This design was run with a modified .lib file in place of the original IHP SG13G2 PDK's. Gate delays, capacitances and power were changed (see the excerpt below), so these are not the results of the original IHP SG13G2. The PDK's .lef, .gds and wire RC files are unchanged.

[src/rtl/usb_pkg.sv]
// Shared USB bit-level definitions used by both the bit stuffer and unstuffer.
package usb_pkg;

  localparam int unsigned USB_MAX_ONES = 6;

  typedef enum logic {
    RUN = 1'b0,
    ERR = 1'b1
  } unstuff_state_t;

endpackage

[src/rtl/usb_rx_deserializer.sv]
// LSB-first bit-to-byte shifter; byte_valid pulses with the eighth accepted bit.
module usb_rx_deserializer (
  input  logic       clk,
  input  logic       rst,
  input  logic       clear,
  input  logic       bit_valid,
  input  logic       bit_in,
  output logic [7:0] byte_out,
  output logic       byte_valid
);

  logic [2:0] cnt_q, cnt_d;
  logic [7:0] shift_q, shift_d;
  logic [7:0] byte_q, byte_d;
  logic       valid_q, valid_d;

  always_comb begin
    cnt_d   = cnt_q;
    shift_d = shift_q;
    byte_d  = byte_q;
    valid_d = 1'b0;
    if (clear) begin
      cnt_d   = 3'd0;
      shift_d = 8'h00;
    end else if (bit_valid) begin
      // First received bit ends up in bit 0 after eight right shifts.
      shift_d = {bit_in, shift_q[7:1]};
      cnt_d   = cnt_q + 3'd1;
      if (cnt_q == 3'd7) begin
        byte_d  = shift_d;
        valid_d = 1'b1;
      end
    end
  end

  always_ff @(posedge clk or posedge rst) begin
    if (rst) begin
      cnt_q   <= 3'd0;
      shift_q <= 8'h00;
      byte_q  <= 8'h00;
      valid_q <= 1'b0;
    end else begin
      cnt_q   <= cnt_d;
      shift_q <= shift_d;
      byte_q  <= byte_d;
      valid_q <= valid_d;
    end
  end

  assign byte_out   = byte_q;
  assign byte_valid = valid_q;

endmodule

[src/rtl/usb_bit_unstuffer.sv]
// Receive-side bit unstuffer: drops the zero stuffed after MAX_ONES ones, flags violations,
// and feeds surviving bits to the byte deserializer.
module usb_bit_unstuffer
  import usb_pkg::*;
#(
  parameter int unsigned MAX_ONES = USB_MAX_ONES
) (
  input  logic       clk,
  input  logic       RST,
  input  logic       in_bit,
  input  logic       en,
  input  logic       clear,
  output logic       out_bit,
  output logic       out_valid,
  output logic [7:0] byte_out,
  output logic       byte_valid,
  output logic       stuff_err,
  output logic       in_err
);

  localparam int unsigned CntW = $clog2(MAX_ONES + 1);
  localparam logic [CntW-1:0] MaxOnes = CntW'(MAX_ONES);

  unstuff_state_t  state_q, state_d;
  logic [CntW-1:0] ones_q, ones_d;
  logic            out_bit_q, out_bit_d;
  logic            out_valid_q, out_valid_d;
  logic            stuff_err_q, stuff_err_d;
  logic            emit;
  logic            violation;

  always_comb begin
    state_d     = state_q;
    ones_d      = ones_q;
    out_bit_d   = out_bit_q;
    out_valid_d = 1'b0;
    stuff_err_d = 1'b0;
    emit        = 1'b0;
    violation   = 1'b0;
    if (clear) begin
      state_d = RUN;
      ones_d  = '0;
    end else if (en && (state_q == RUN)) begin
      if (ones_q == MaxOnes) begin
        // This slot must carry a stuffed zero; a one here is a violation.
        ones_d = '0;
        if (in_bit) begin
          violation   = 1'b1;
          stuff_err_d = 1'b1;
          state_d     = ERR;
        end
      end else begin
        emit        = 1'b1;
        out_valid_d = 1'b1;
        out_bit_d   = in_bit;
        ones_d      = in_bit ? ones_q + 1'b1 : '0;
      end
    end
  end

  always_ff @(posedge clk or posedge RST) begin
    if (RST) begin
      state_q     <= RUN;
      ones_q      <= '0;
      out_bit_q   <= 1'b0;
      out_valid_q <= 1'b0;
      stuff_err_q <= 1'b0;
    end else begin
      state_q     <= state_d;
      ones_q      <= ones_d;
      out_bit_q   <= out_bit_d;
      out_valid_q <= out_valid_d;
      stuff_err_q <= stuff_err_d;
    end
  end

  // A violation discards the partially assembled byte.
  usb_rx_deserializer u_deser (
    .clk        (clk),
    .rst        (RST),
    .clear      (clear | violation),
    .bit_valid  (emit),
    .bit_in     (in_bit),
    .byte_out   (byte_out),
    .byte_valid (byte_valid)
  );

  assign out_bit   = out_bit_q;
  assign out_valid = out_valid_q;
  assign stuff_err = stuff_err_q;
  assign in_err    = (state_q == ERR);

endmodule

[config.mk]
export PLATFORM = ihp-sg13g2
export DESIGN_NAME = usb_bit_unstuffer
export DESIGN_NICKNAME = d
export VERILOG_FILES = /design/src/rtl/usb_pkg.sv /design/src/rtl/usb_rx_deserializer.sv /design/src/rtl/usb_bit_unstuffer.sv
export SDC_FILE = /design/constraint.sdc
export NUM_CORES = 1
export LEC_CHECK = 0
export ABC_AREA = 1
export CAP_MARGIN = 20
export CORE_MARGIN = 20
export CORE_UTILIZATION = 42
export DETAILED_ROUTE_END_ITERATION = 16
export DONT_BUFFER_PORTS = 1
export LIB_FILES = /design/modified/sg13g2_stdcell_typ_1p20V_25C.lib
export PLACE_DENSITY = 0.61
export SKIP_LAST_GASP = 1
export SYNTH_ARGS = -nofsm -noshare
export SYNTH_HDL_FRONTEND = slang
export SYNTH_HIERARCHICAL = 1
export SYNTH_SLANG_ARGS = --single-unit
[constraint.sdc]
create_clock -name clk -period 1.22 [get_ports clk]
set_input_delay 0.061 -clock clk [delete_from_list [all_inputs] [get_ports clk]]
set_output_delay 0.061 -clock clk [all_outputs]
set_load 0.02 [all_outputs]
[ihp-sg13g2_excerpts/config.mk]
# Excerpt of ihp-sg13g2/config.mk
# The design's config.mk overrides what is set with ?=.
export DONT_USE_CELLS += \
sg13g2_lgcp_1 \
sg13g2_sighold \
sg13g2_slgcp_1 \
sg13g2_dfrbp_2
export MIN_ROUTING_LAYER    ?= Metal2
export MAX_ROUTING_LAYER    ?= Metal5
[ihp-sg13g2_excerpts/tech.lef]
# Excerpt of ihp-sg13g2/lef/sg13g2_tech.lef
LAYER Metal2
  TYPE ROUTING ;
  DIRECTION VERTICAL ;
  PITCH 0.48 ;
  WIDTH 0.20 ;
END Metal2
LAYER Metal3
  TYPE ROUTING ;
  DIRECTION HORIZONTAL ;
  PITCH 0.42 ;
  WIDTH 0.20 ;
END Metal3
LAYER Metal4
  TYPE ROUTING ;
  DIRECTION VERTICAL ;
  PITCH 0.48 ;
  WIDTH 0.20 ;
END Metal4
LAYER Metal5
  TYPE ROUTING ;
  DIRECTION HORIZONTAL ;
  PITCH 0.42 ;
  WIDTH 0.20 ;
END Metal5
# Excerpt of ihp-sg13g2/lef/sg13g2_stdcell.lef
SITE CoreSite
  CLASS CORE ;
  SIZE 0.48 BY 3.78 ;
END CoreSite
[ihp-sg13g2_excerpts/setRC.tcl]
# Excerpt of ihp-sg13g2/setRC.tcl
# Resistance in kohm and capacitance in pF, per um of wire. Final timing uses extracted values instead.
set_layer_rc -layer Metal2 -resistance 2.53519E-03 -capacitance 1.69121E-04
set_layer_rc -layer Metal3 -resistance 1.54329E-03 -capacitance 1.82832E-04
set_layer_rc -layer Metal4 -resistance 6.31424E-04 -capacitance 1.66454E-04
set_layer_rc -layer Metal5 -resistance 6.84051E-04 -capacitance 8.57431E-05
set_wire_rc -signal -resistance 2.07259E-03 -capacitance 1.73072E-04
set_wire_rc -clock -resistance 2.48603E-03 -capacitance 1.44812E-04
[ihp-sg13g2_excerpts/modified/cells.lib]
/* Modified .lib (not the original IHP SG13G2 values) */
/* Excerpt of the modified library that the flow read. Cells: for some kinds of gate, the type with
   the most total area after synthesis of run 1. It also covers part of the worst setup path after
   synthesis of run 1. Some of that path's arcs have their delay table, with only the index points
   near the path's slews and loads. Further tables are examples, with their first few index points
   only. Other cells, attributes and tables are omitted. */
/* /design/modified/sg13g2_stdcell_typ_1p20V_25C.lib (modified) */
library (sg13g2_stdcell_typ_1p20V_25C) {
  delay_model : table_lookup;
  capacitive_load_unit (1,pf);
  leakage_power_unit : "1pW";
  time_unit : "1ns";
  voltage_unit : "1V";
  nom_voltage : 1.2;
  power_lut_template (POWER_7x7ds1) {
    variable_1 : input_transition_time;
    variable_2 : total_output_net_capacitance;
  }
  lu_table_template (TIMING_DELAY_7x7ds1) {
    variable_1 : input_net_transition;
    variable_2 : total_output_net_capacitance;
  }
  power_lut_template (passive_POWER_7x1ds1) {
    variable_1 : input_transition_time;
  }
  cell (sg13g2_a21oi_1) {
    area : 9.072;
    cell_leakage_power : 130.504;
    pin (Y) {
      direction : "output";
      function : "!((A1*A2)+B1)";
      timing () {
        related_pin : "A1";
        timing_sense : negative_unate;
        timing_type : combinational;
        cell_rise (TIMING_DELAY_7x7ds1) {
          index_1 ("0.0186, 0.0966, 0.174");
          index_2 ("0.001, 0.0234, 0.039");
          values ( \
            "0.0558231, 0.212657, 0.319796", \
            "0.0864509, 0.251283, 0.358927", \
            "0.103217, 0.283758, 0.392771" \
          );
        }
      }
    }
    pin (A1) {
      direction : "input";
      capacitance : 0.00298378;
    }
    pin (A2) {
      direction : "input";
      capacitance : 0.003019;
    }
    pin (B1) {
      direction : "input";
      capacitance : 0.00284951;
    }
  }
  cell (sg13g2_buf_8) {
    area : 23.5872;
    cell_leakage_power : 997.474;
    pin (X) {
      direction : "output";
      function : "A";
      timing () {
        related_pin : "A";
        timing_sense : positive_unate;
        timing_type : combinational;
        cell_rise (TIMING_DELAY_7x7ds1) {
          index_1 ("0.0186, 0.0966, 0.174");
          index_2 ("0.001, 0.1872");
          values ( \
            "0.0497247, 0.114553", \
            "0.0833739, 0.149249", \
            "0.105266, 0.172888" \
          );
        }
      }
    }
    pin (A) {
      direction : "input";
      capacitance : 0.00719526;
    }
  }
  cell (sg13g2_dfrbpq_1) {
    area : 48.9888;
    cell_leakage_power : 612.619;
    pin (Q) {
      direction : "output";
      function : "IQ";
      timing () {
        related_pin : "CLK";
        timing_sense : non_unate;
        timing_type : rising_edge;
        cell_fall (TIMING_DELAY_7x7ds1) {
          index_1 ("0.0186, 0.0966");
          index_2 ("0.001, 0.0234, 0.039");
          values ( \
            "0.172799, 0.234212, 0.272979", \
            "0.214921, 0.276475, 0.315395" \
          );
        }
      }
    }
    pin (CLK) {
      direction : "input";
      capacitance : 0.00279738;
      internal_power () {
        rise_power (passive_POWER_7x1ds1) {
          index_1 ("0.0186, 0.0966, 0.174");
          values ( \
            "0.0174539, 0.0168436, 0.0168853" \
          );
        }
      }
    }
    pin (D) {
      direction : "input";
      capacitance : 0.00143382;
    }
    pin (RESET_B) {
      direction : "input";
      capacitance : 0.00513753;
    }
    ff (IQ,IQN) {
      clear : "RESET_B'";
      clocked_on : "CLK";
      next_state : "D";
    }
  }
  cell (sg13g2_inv_1) {
    area : 5.4432;
    cell_leakage_power : 60.4831;
    pin (Y) {
      direction : "output";
      function : "!(A)";
      timing () {
        related_pin : "A";
        timing_sense : negative_unate;
        timing_type : combinational;
        cell_rise (TIMING_DELAY_7x7ds1) {
          index_1 ("0.0186, 0.0966, 0.174");
          index_2 ("0.001, 0.0234");
          values ( \
            "0.0289962, 0.119705", \
            "0.0561651, 0.179604", \
            "0.0697376, 0.227052" \
          );
        }
      }
      internal_power () {
        related_pin : "A";
        rise_power (POWER_7x7ds1) {
          index_1 ("0.0186, 0.0966, 0.174");
          index_2 ("0.001, 0.0234, 0.039");
          values ( \
            "0.00286972, 0.00369028, 0.003679", \
            "0.00286887, 0.00323351, 0.00337839", \
            "0.00321565, 0.00312823, 0.00321576" \
          );
        }
      }
    }
    pin (A) {
      direction : "input";
      capacitance : 0.0025807;
    }
  }
  cell (sg13g2_nand2_1) {
    area : 7.2576;
    cell_leakage_power : 77.9958;
    pin (Y) {
      direction : "output";
      function : "!(A*B)";
      timing () {
        related_pin : "B";
        timing_sense : negative_unate;
        timing_type : combinational;
        cell_rise (TIMING_DELAY_7x7ds1) {
          index_1 ("0.0186, 0.0966");
          index_2 ("0.001, 0.0234, 0.039");
          values ( \
            "0.0251551, 0.0857251, 0.126859", \
            "0.0496248, 0.126799, 0.169112" \
          );
        }
      }
      internal_power () {
        related_pin : "B";
        rise_power (POWER_7x7ds1) {
          index_1 ("0.0186, 0.0966, 0.174");
          index_2 ("0.001, 0.0234");
          values ( \
            "0.0022826, 0.00245524", \
            "0.00210409, 0.00229595", \
            "0.00224022, 0.00222379" \
          );
        }
      }
    }
    pin (A) {
      direction : "input";
      capacitance : 0.0026262;
    }
    pin (B) {
      direction : "input";
      capacitance : 0.00271009;
    }
  }
  cell (sg13g2_nor2_1) {
    area : 7.2576;
    cell_leakage_power : 67.9973;
    pin (Y) {
      direction : "output";
      function : "!(A+B)";
    }
    pin (A) {
      direction : "input";
      capacitance : 0.00273661;
    }
    pin (B) {
      direction : "input";
      capacitance : 0.00262715;
    }
  }
  cell (sg13g2_nor2_2) {
    area : 10.8864;
    pin (Y) {
      direction : "output";
      function : "!(A+B)";
      timing () {
        related_pin : "B";
        timing_sense : negative_unate;
        timing_type : combinational;
        cell_rise (TIMING_DELAY_7x7ds1) {
          index_1 ("0.0186, 0.0966");
          index_2 ("0.0234, 0.039");
          values ( \
            "0.092365, 0.134827", \
            "0.123915, 0.16733" \
          );
        }
      }
    }
    pin (A) {
      direction : "input";
      capacitance : 0.00522299;
    }
    pin (B) {
      direction : "input";
      capacitance : 0.00504389;
    }
  }
  cell (sg13g2_o21ai_1) {
    area : 9.072;
    cell_leakage_power : 149.435;
    pin (Y) {
      direction : "output";
      function : "!((A1+A2)*B1)";
      timing () {
        related_pin : "A1";
        timing_sense : negative_unate;
        timing_type : combinational;
        cell_rise (TIMING_DELAY_7x7ds1) {
          index_1 ("0.0186, 0.0966");
          index_2 ("0.001, 0.0234, 0.039");
          values ( \
            "0.0888992, 0.297424, 0.440209", \
            "0.126813, 0.340523, 0.483684" \
          );
        }
      }
    }
    pin (A1) {
      direction : "input";
      capacitance : 0.00313554;
    }
    pin (A2) {
      direction : "input";
      capacitance : 0.00310676;
    }
    pin (B1) {
      direction : "input";
      capacitance : 0.00298496;
    }
  }
  cell (sg13g2_or2_2) {
    area : 10.8864;
    cell_leakage_power : 139.539;
    pin (X) {
      direction : "output";
      function : "(A+B)";
      timing () {
        related_pin : "A";
        timing_sense : positive_unate;
        timing_type : combinational;
        cell_rise (TIMING_DELAY_7x7ds1) {
          index_1 ("0.0186, 0.0966");
          index_2 ("0.001, 0.0468");
          values ( \
            "0.055925, 0.116077", \
            "0.0908225, 0.15162" \
          );
        }
      }
    }
    pin (A) {
      direction : "input";
      capacitance : 0.00250521;
    }
    pin (B) {
      direction : "input";
      capacitance : 0.0023293;
    }
  }
}
(results with the modified .lib)
# Use of the excerpt's cells after synthesis of run 1
# synth_cell_usage
cell	count	total_area_um2
dfrbpq_1	26	1273.7
nand2_1	49	355.6
inv_1	14	76.2
o21ai_1	7	63.5
nor2_1	6	43.5
nor2_2	3	32.7
buf_8	1	23.6
or2_2	1	10.9
a21oi_1	1	9.1
other types (7)	27	250.4
total	135	2139.2

# Cell delays on the worst setup path before layout of run 1
# Ideal clock, no wire load.
# synth_launch
path_type	register to register
launch_clock_arrival_ns	0.0000
# synth_arcs
cell	arc	edges	input_transition_ns	fanout	load_pF	cell_delay_ns
dfrbpq_1	CLK -> Q	rise -> fall	0.0000	3	0.0327	0.2472
inv_4	A -> Y	fall -> rise	0.1190	3	0.0082	0.0579
nand2_1	A -> Y	rise -> fall	0.0467	2	0.0052	0.0542
nor2_1	B -> Y	fall -> rise	0.0440	2	0.0053	0.0644
nand2_1	A -> Y	rise -> fall	0.0619	2	0.0051	0.0589
inv_1	A -> Y	fall -> rise	0.0464	3	0.0093	0.0767
inv_2	A -> Y	rise -> fall	0.0710	1	0.0049	0.0493
nor2_2	B -> Y	fall -> rise	0.0323	10	0.0341	0.1271
buf_8	A -> X	rise -> rise	0.1461	10	0.0282	0.1072
nand3_1	C -> Y	rise -> fall	0.0297	1	0.0026	0.0670
nand2_1	B -> Y	fall -> rise	0.0608	1	0.0014	0.0397
# synth_path_end
arrival_ns	0.9495
required_time_ns	1.0880
setup_slack_ns	0.1386

(results with the modified .lib)
==> results of run 1 <==
[power by group]
part | internal (mW) | switching, mW
Clock | 0.271 | 0.180
Combinational | 0.0435 | 0.0394
Sequential | 1.88 | 0.0223
[through the flow]
step	cells	util (%)	area (sq um)	hold WS, ns
after CTS	151	47.7	2300	0.000573
final	151	47.9	2310	0.00256
after global routing	151	47.9	2310	0.00532
after global placement	143	45.2	2180	0.120
after detailed placement	143	45.2	2180	0.121
after floorplan	135	-	2140	0.117
[logic make-up (layout without fill, tap and decap cells)]
family | after synthesis | after routing | synth area share, %
buffers and inverters | 20 | 36 | 6.70
AOI/OAI and AO/OA | 8 | 8 | 3.39
DFF | 26 | 26 | 59.5
and+or+nand+nor | 81 | 81 | 30.4
[area by class of cell]
class                      instances  share of cell area, %
clock buffer                       7                   4.39
timing repair buffer              10                   3.69
sequential                        26                   55.1
multi-input combinational         89                   31.4
inverter                          19                   5.41
[cells in the mapped netlist (all sizes together)]
master	number	area, sq um
or2	1	10.9
o21ai	7	63.5
nand2b	2	18.1
nand2	51	377
a21oi	1	9.07
dfrbpq	26	1270
buf	1	23.6
nand3	16	145
nor2b	1	12.7
nor3	1	9.07
inv	19	120
nor2	9	76.2
[metal layers]
| metal | up-vias | share of wire, % |
|---|---|---|
| Metal5 | - | 0.77 |
| Metal4 | 5 | 1.1 |
| Metal3 | 17 | 45 |
| Metal2 | 349 | 53 |
| Metal1 | 468 | - |
[state kept, by name, summed over array words and instances (netlist names)]
| signal | count |
|---|---|
| u_deser/byte_out | 8 |
| u_deser/shift_q | 7 |
| ones_q | 3 |
| u_deser/cnt_q | 3 |
| in_err | 1 |
| out_bit | 1 |
| out_valid | 1 |
| stuff_err | 1 |
| u_deser/byte_valid | 1 |
[what timing repair did]
action / in CTS / in global routing
pin swaps: 0 / 0
endpoints found under the hold margin: 2 / 0
resized for setup: 1 / 4
setup endpoints to repair: 3 / 16
hold buffers: 1 / 0
[final timing paths]
kind / end
max: u_deser/shift_q[2]
min: out_bit
max reg2reg: u_deser/shift_q[2]
min reg2reg: u_deser/byte_out[0]
max in group asynchronous: u_deser/byte_out[0]
min in group asynchronous: u_deser/cnt_q[0]
==> flow_metrics.env, run 1 <==
export IMPL_crit_start="in_err"
export IMPL_syn_area_sq_um=2140
export IMPL_finalSetupViolations=0
export IMPL_wl_metal2_um=1650
export IMPL_cp_end_kind="register"
export IMPL_max_stage_delay_ns=0.22
export IMPL_use_metal4_pct=0
export IMPL_overflow=0
export IMPL_grt_pass1_wl_um=5200
export IMPL_fp_row_count=18
export IMPL_cts_tree="built"
export IMPL_drv_cap=0
export IMPL_min_period_ns=1.13
export IMPL_cp_max_fo=8
export IMPL_path_common_cell="nand2_1"
export IMPL_coreArea_sq_um=4830
export IMPL_slowest_stage="dfrbpq_1"
export IMPL_clockBufferDepth=2
export IMPL_ir_worst_vdd_uv=7480
export IMPL_postCtsSetupBuffers=0
export IMPL_slew_viol_final=0
export IMPL_drive_gt1_share_pct=15.9
export IMPL_cp_depth=11
export IMPL_final_common_cell="nand2_1"
export IMPL_synthCells=135
export IMPL_grt_pass1_vias=851
export IMPL_start_kind="register"
export IMPL_clk_pin_slew_ns=0.05
export IMPL_worst_slew_pin_slew_ns=0.276
export IMPL_vias=839
export IMPL_path_delay_family="buffers and inverters"
export IMPL_grt_util_metal3_pct=5.87
export IMPL_synth_net_count=140
export IMPL_period_share_pct=92.5
export IMPL_grt_start_max_net_pins=9
export IMPL_run_status="complete, no violations"
export IMPL_die_y_um=111
export IMPL_post_drt_wl_per_cell_um=20.5
export IMPL_yosysWarnings=4
export IMPL_first_iter_violations=46
export IMPL_dp_hpwl_um=2310
export IMPL_dieArea_sq_um=12400
export IMPL_r2r_start="in_err"
export IMPL_ys_ff_latch=26
export IMPL_start_util_pct=44.3
export IMPL_track_usage_pct=3.82
export IMPL_cts_max_level=2
export IMPL_rsz0062_at_grt="no"
export IMPL_worstPathRequired_ns=1.24
export IMPL_fmax_ghz=0.886
export IMPL_diodes=0
export IMPL_clock_root_buffer="buf_4"
export IMPL_nFillCells=287
export IMPL_numCtsBuffers=5
export IMPL_syn_to_final_growth_pct=8.14
export IMPL_power_mw=2.44
export IMPL_hp_class="input pin to register"
export IMPL_use_metal2_pct=9.94
export IMPL_finClkSkew_ns=0.00923
export IMPL_cts_sinks=26
export IMPL_r2r_slack_ns=0.09
export IMPL_busiest_layer="Metal2"
export IMPL_slew_headroom_pct=89.0
export IMPL_n_tap_cell=0
export IMPL_via_per_inst=5.56
export IMPL_metal3_length_um=1380
export IMPL_wl_um=3100
export IMPL_layout_nets=156
export IMPL_p_per_area_nw_per_um2=1050
export IMPL_clk_latency_ns=0.17
export IMPL_hp_start="in_bit"
export IMPL_firstDrtPassIters=4
export IMPL_critPathBufInv=5
export IMPL_boundaryPins=18
export IMPL_antenna_found_initial=0
export IMPL_port_buffers=0
export IMPL_drcViolationCount=0
export IMPL_synth_cell_types=16
export IMPL_hold_viol=0
export IMPL_multi_input_comb_area_sq_um=726
export IMPL_power_leakage_nw=188
export IMPL_reg2reg_depth=11
export IMPL_seq_area_sq_um=1280
export IMPL_preCtsSetupSlack_ns=0.000767
export IMPL_worstPathArrival_ns=1.15
export IMPL_holdPathStages=2
export IMPL_final_cell_mix="49 x nand2_1, 25 x dfrbpq_1, 16 x nand3_1, 13 x inv_1"
export IMPL_setup_tns_ns=0
export IMPL_drv_fanout=0
export IMPL_gp_congestion=0.470
export IMPL_drt_antenna_violating_nets=0
export IMPL_crit_chain="inv_4 -> nand2_1 -> nor2_1 -> nand2_1 -> inv_2 -> inv_2 -> nor2_2 -> buf_2 -> buf_1 -> nand2_1 -> o21ai_1"
export IMPL_layout_setup_ws_ns=0.0913
export IMPL_die_w_um=111
export IMPL_synth_area_per_cell_sq_um=15.8
export IMPL_synth_seq_area_share_pct=59.5
export IMPL_dr_wl_metal4_um=35
export IMPL_critical_path_class="register to register"
(Power assumes the default switching activity.)
==> run 2: changes to the inputs <==
--- a/config.mk
+++ b/config.mk
@@ -7,7 +7,7 @@
 export LEC_CHECK = 0
 export ABC_AREA = 1
 export CAP_MARGIN = 20
-export CORE_MARGIN = 20
+export CORE_MARGIN = 24
 export CORE_UTILIZATION = 42
 export DETAILED_ROUTE_END_ITERATION = 16
 export DONT_BUFFER_PORTS = 1
(results with the modified .lib)
==> flow_metrics.env, run 2 (synthesis gave the netlist of run 1 again) <==
export IMPL_p_per_area_nw_per_um2=1030
export IMPL_min_period_ns=1.14
export IMPL_fmax_ghz=0.878
export IMPL_period_share_pct=93.4
export IMPL_vias=822
export IMPL_clk_latency_ns=0.17
export IMPL_slowest_stage="dfrbpq_1"
export IMPL_drv_cap=0
export IMPL_ir_worst_vdd_uv=4540
export IMPL_power_share_combinational_pct=3.6
export IMPL_clk_pin_slew_ns=0.04
export IMPL_antenna_found_initial=0
export IMPL_wl_metal2_um=1750
export IMPL_dr_wl_metal4_um=72
export IMPL_boundaryPins=18
export IMPL_start_util_pct=44.3
export IMPL_grt_pass1_vias=818
export IMPL_worstPathArrival_ns=1.18
export IMPL_cts_max_level=2
export IMPL_finalSetupViolations=0
export IMPL_drcViolationCount=0
export IMPL_largest_reg_flops=8
export IMPL_coreArea_sq_um=4830
export IMPL_gp_congestion=0.486
export IMPL_final_cell_mix="48 x nand2_1, 26 x dfrbpq_1, 16 x nand3_1, 13 x inv_1, 9 x buf_1"
export IMPL_switchingPower_mw=0.226
export IMPL_internal_power_mw=2.20
export IMPL_critical_path_class="register to register"
export IMPL_slew_viol_final=0
export IMPL_clock_root_buffer="buf_4"
export IMPL_overflow=0
export IMPL_worst_slew_pin_slew_ns=0.262
export IMPL_dieArea_sq_um=14200
export IMPL_cp_max_fo=6
export IMPL_metal3_length_um=1280
export IMPL_fin_area_sq_um=2350
export IMPL_cp_end_kind="register"
export IMPL_track_usage_pct=3.12
export IMPL_firstDrtPassIters=4
export IMPL_hp_class="input pin to register"
export IMPL_n_tap_cell=0
export IMPL_finClkSkew_ns=0.00261
export IMPL_placed_cells=143
export IMPL_first_iter_violations=21
export IMPL_fin_cells=154
export IMPL_post_drt_wl_per_cell_um=20.2
export IMPL_clockBufferDepth=2
export IMPL_r2r_slack_ns=0.08
export IMPL_drv_fanout=0
export IMPL_via_per_inst=5.34
export IMPL_final_common_cell="nand2_1"
export IMPL_dp_hpwl_um=2360
export IMPL_cts_sinks=26
export IMPL_multi_input_comb_area_sq_um=733
export IMPL_power_mw=2.43
export IMPL_grt_pass1_wl_um=4820
export IMPL_numCtsBuffers=5
export IMPL_dpl_instance_area_sq_um=2180
export IMPL_grt_start_max_net_pins=9
export IMPL_start_kind="register"
export IMPL_diodes=0
export IMPL_drive_gt1_share_pct=16.2
export IMPL_setup_tns_ns=0
export IMPL_syn_to_final_growth_pct=9.84
export IMPL_seqPwrFrac_pct=78.5
export IMPL_max_stage_delay_ns=0.25
export IMPL_hold_viol=0
export IMPL_crit_start="ones_q[0]"
export IMPL_crit_chain="inv_4 -> nand3_1 -> buf_1 -> nor2_2 -> nand2b_1 -> nor2_2 -> nand2_2 -> buf_1 -> nand2_1 -> nand2_1"
export IMPL_run_status="complete, no violations"
export IMPL_p_clk_share_pct=17.9
export IMPL_fp_row_count=18
export IMPL_slew_headroom_pct=89.5
export IMPL_swShare_pct=9.33
export IMPL_cts_tree="built"
export IMPL_port_buffers=0
export IMPL_drt_antenna_violating_nets=0
export IMPL_seq_area_sq_um=1270
export IMPL_worstPathRequired_ns=1.26
export IMPL_die_y_um=119
export IMPL_wl_um=3110
export IMPL_hp_start="in_bit"
export IMPL_layout_nets=159
export IMPL_r2r_start="ones_q[0]"
export IMPL_nFillCells=279
export IMPL_die_w_um=119
export IMPL_top_layer="Metal4"
export IMPL_power_leakage_nw=187
run 2: power groups by stage:
stage / clock network (mW) / logic (mW) / registers (mW)
finish: 0.434 / 0.0873 / 1.90
global route: 0.479 / 0.0971 / 1.90
CTS: 0.443 / 0.0837 / 1.90
detailed placement: 0 / 0.0763 / 1.93
global placement: 0 / 0.0765 / 1.93
floorplan: 0 / 0.0666 / 1.92
run 2: layout make-up:
type	instances	share of cell area, %
inverters	19	5.33
flip-flops and latches	26	54.2
repair buffers	13	4.94
clock buffers	7	4.32
multi-input cells	89	31.2
run 2: stage by stage:
stage / worst slack (ns) / hold slack, ns / utilization, %
after floorplan: 0.139 / 0.117 / -
after global placement: 0.0851 / 0.120 / 45.1
after detailed placement: 0.0551 / 0.121 / 45.1
after CTS: 0.0299 / 0.000882 / 47.9
after global routing: -0.0229 / 0.00553 / 48.6
final: 0.0807 / 0.00542 / 48.6
run 2: repair_timing:
action / CTS / global route
setup buffers: 0 / 2
hold endpoints to repair: 3 / 0
setup endpoints to repair: 0 / 16
hold buffers: 2 / 0
gates resized for setup: 0 / 7
run 2: routing by layer:
layer	GRT usage [%]	vias to the layer above
Metal5	0	-
Metal4	0	0
Metal3	4.68	9
Metal2	8.24	338
Metal1	-	475
run 2: worst paths after layout:
kind | endpoint | cells past startpoint
min in group asynchronous | u_deser/byte_out[1] | 1
worst max-delay path | u_deser/byte_out[2] | 10
worst min-delay path | out_bit | 2
max in group asynchronous | u_deser/byte_out[2] | 2
worst min register to register | u_deser/byte_out[0] | 2
worst max register to register | u_deser/byte_out[2] | 10
run 2: critical path: cells and delay by family (launching register included):
| kind | cells | cell delay, ns |
|---|---|---|
| flops | 1 | 0.25 |
| simple gates | 7 | 0.53 |
| buf+inv | 3 | 0.24 |
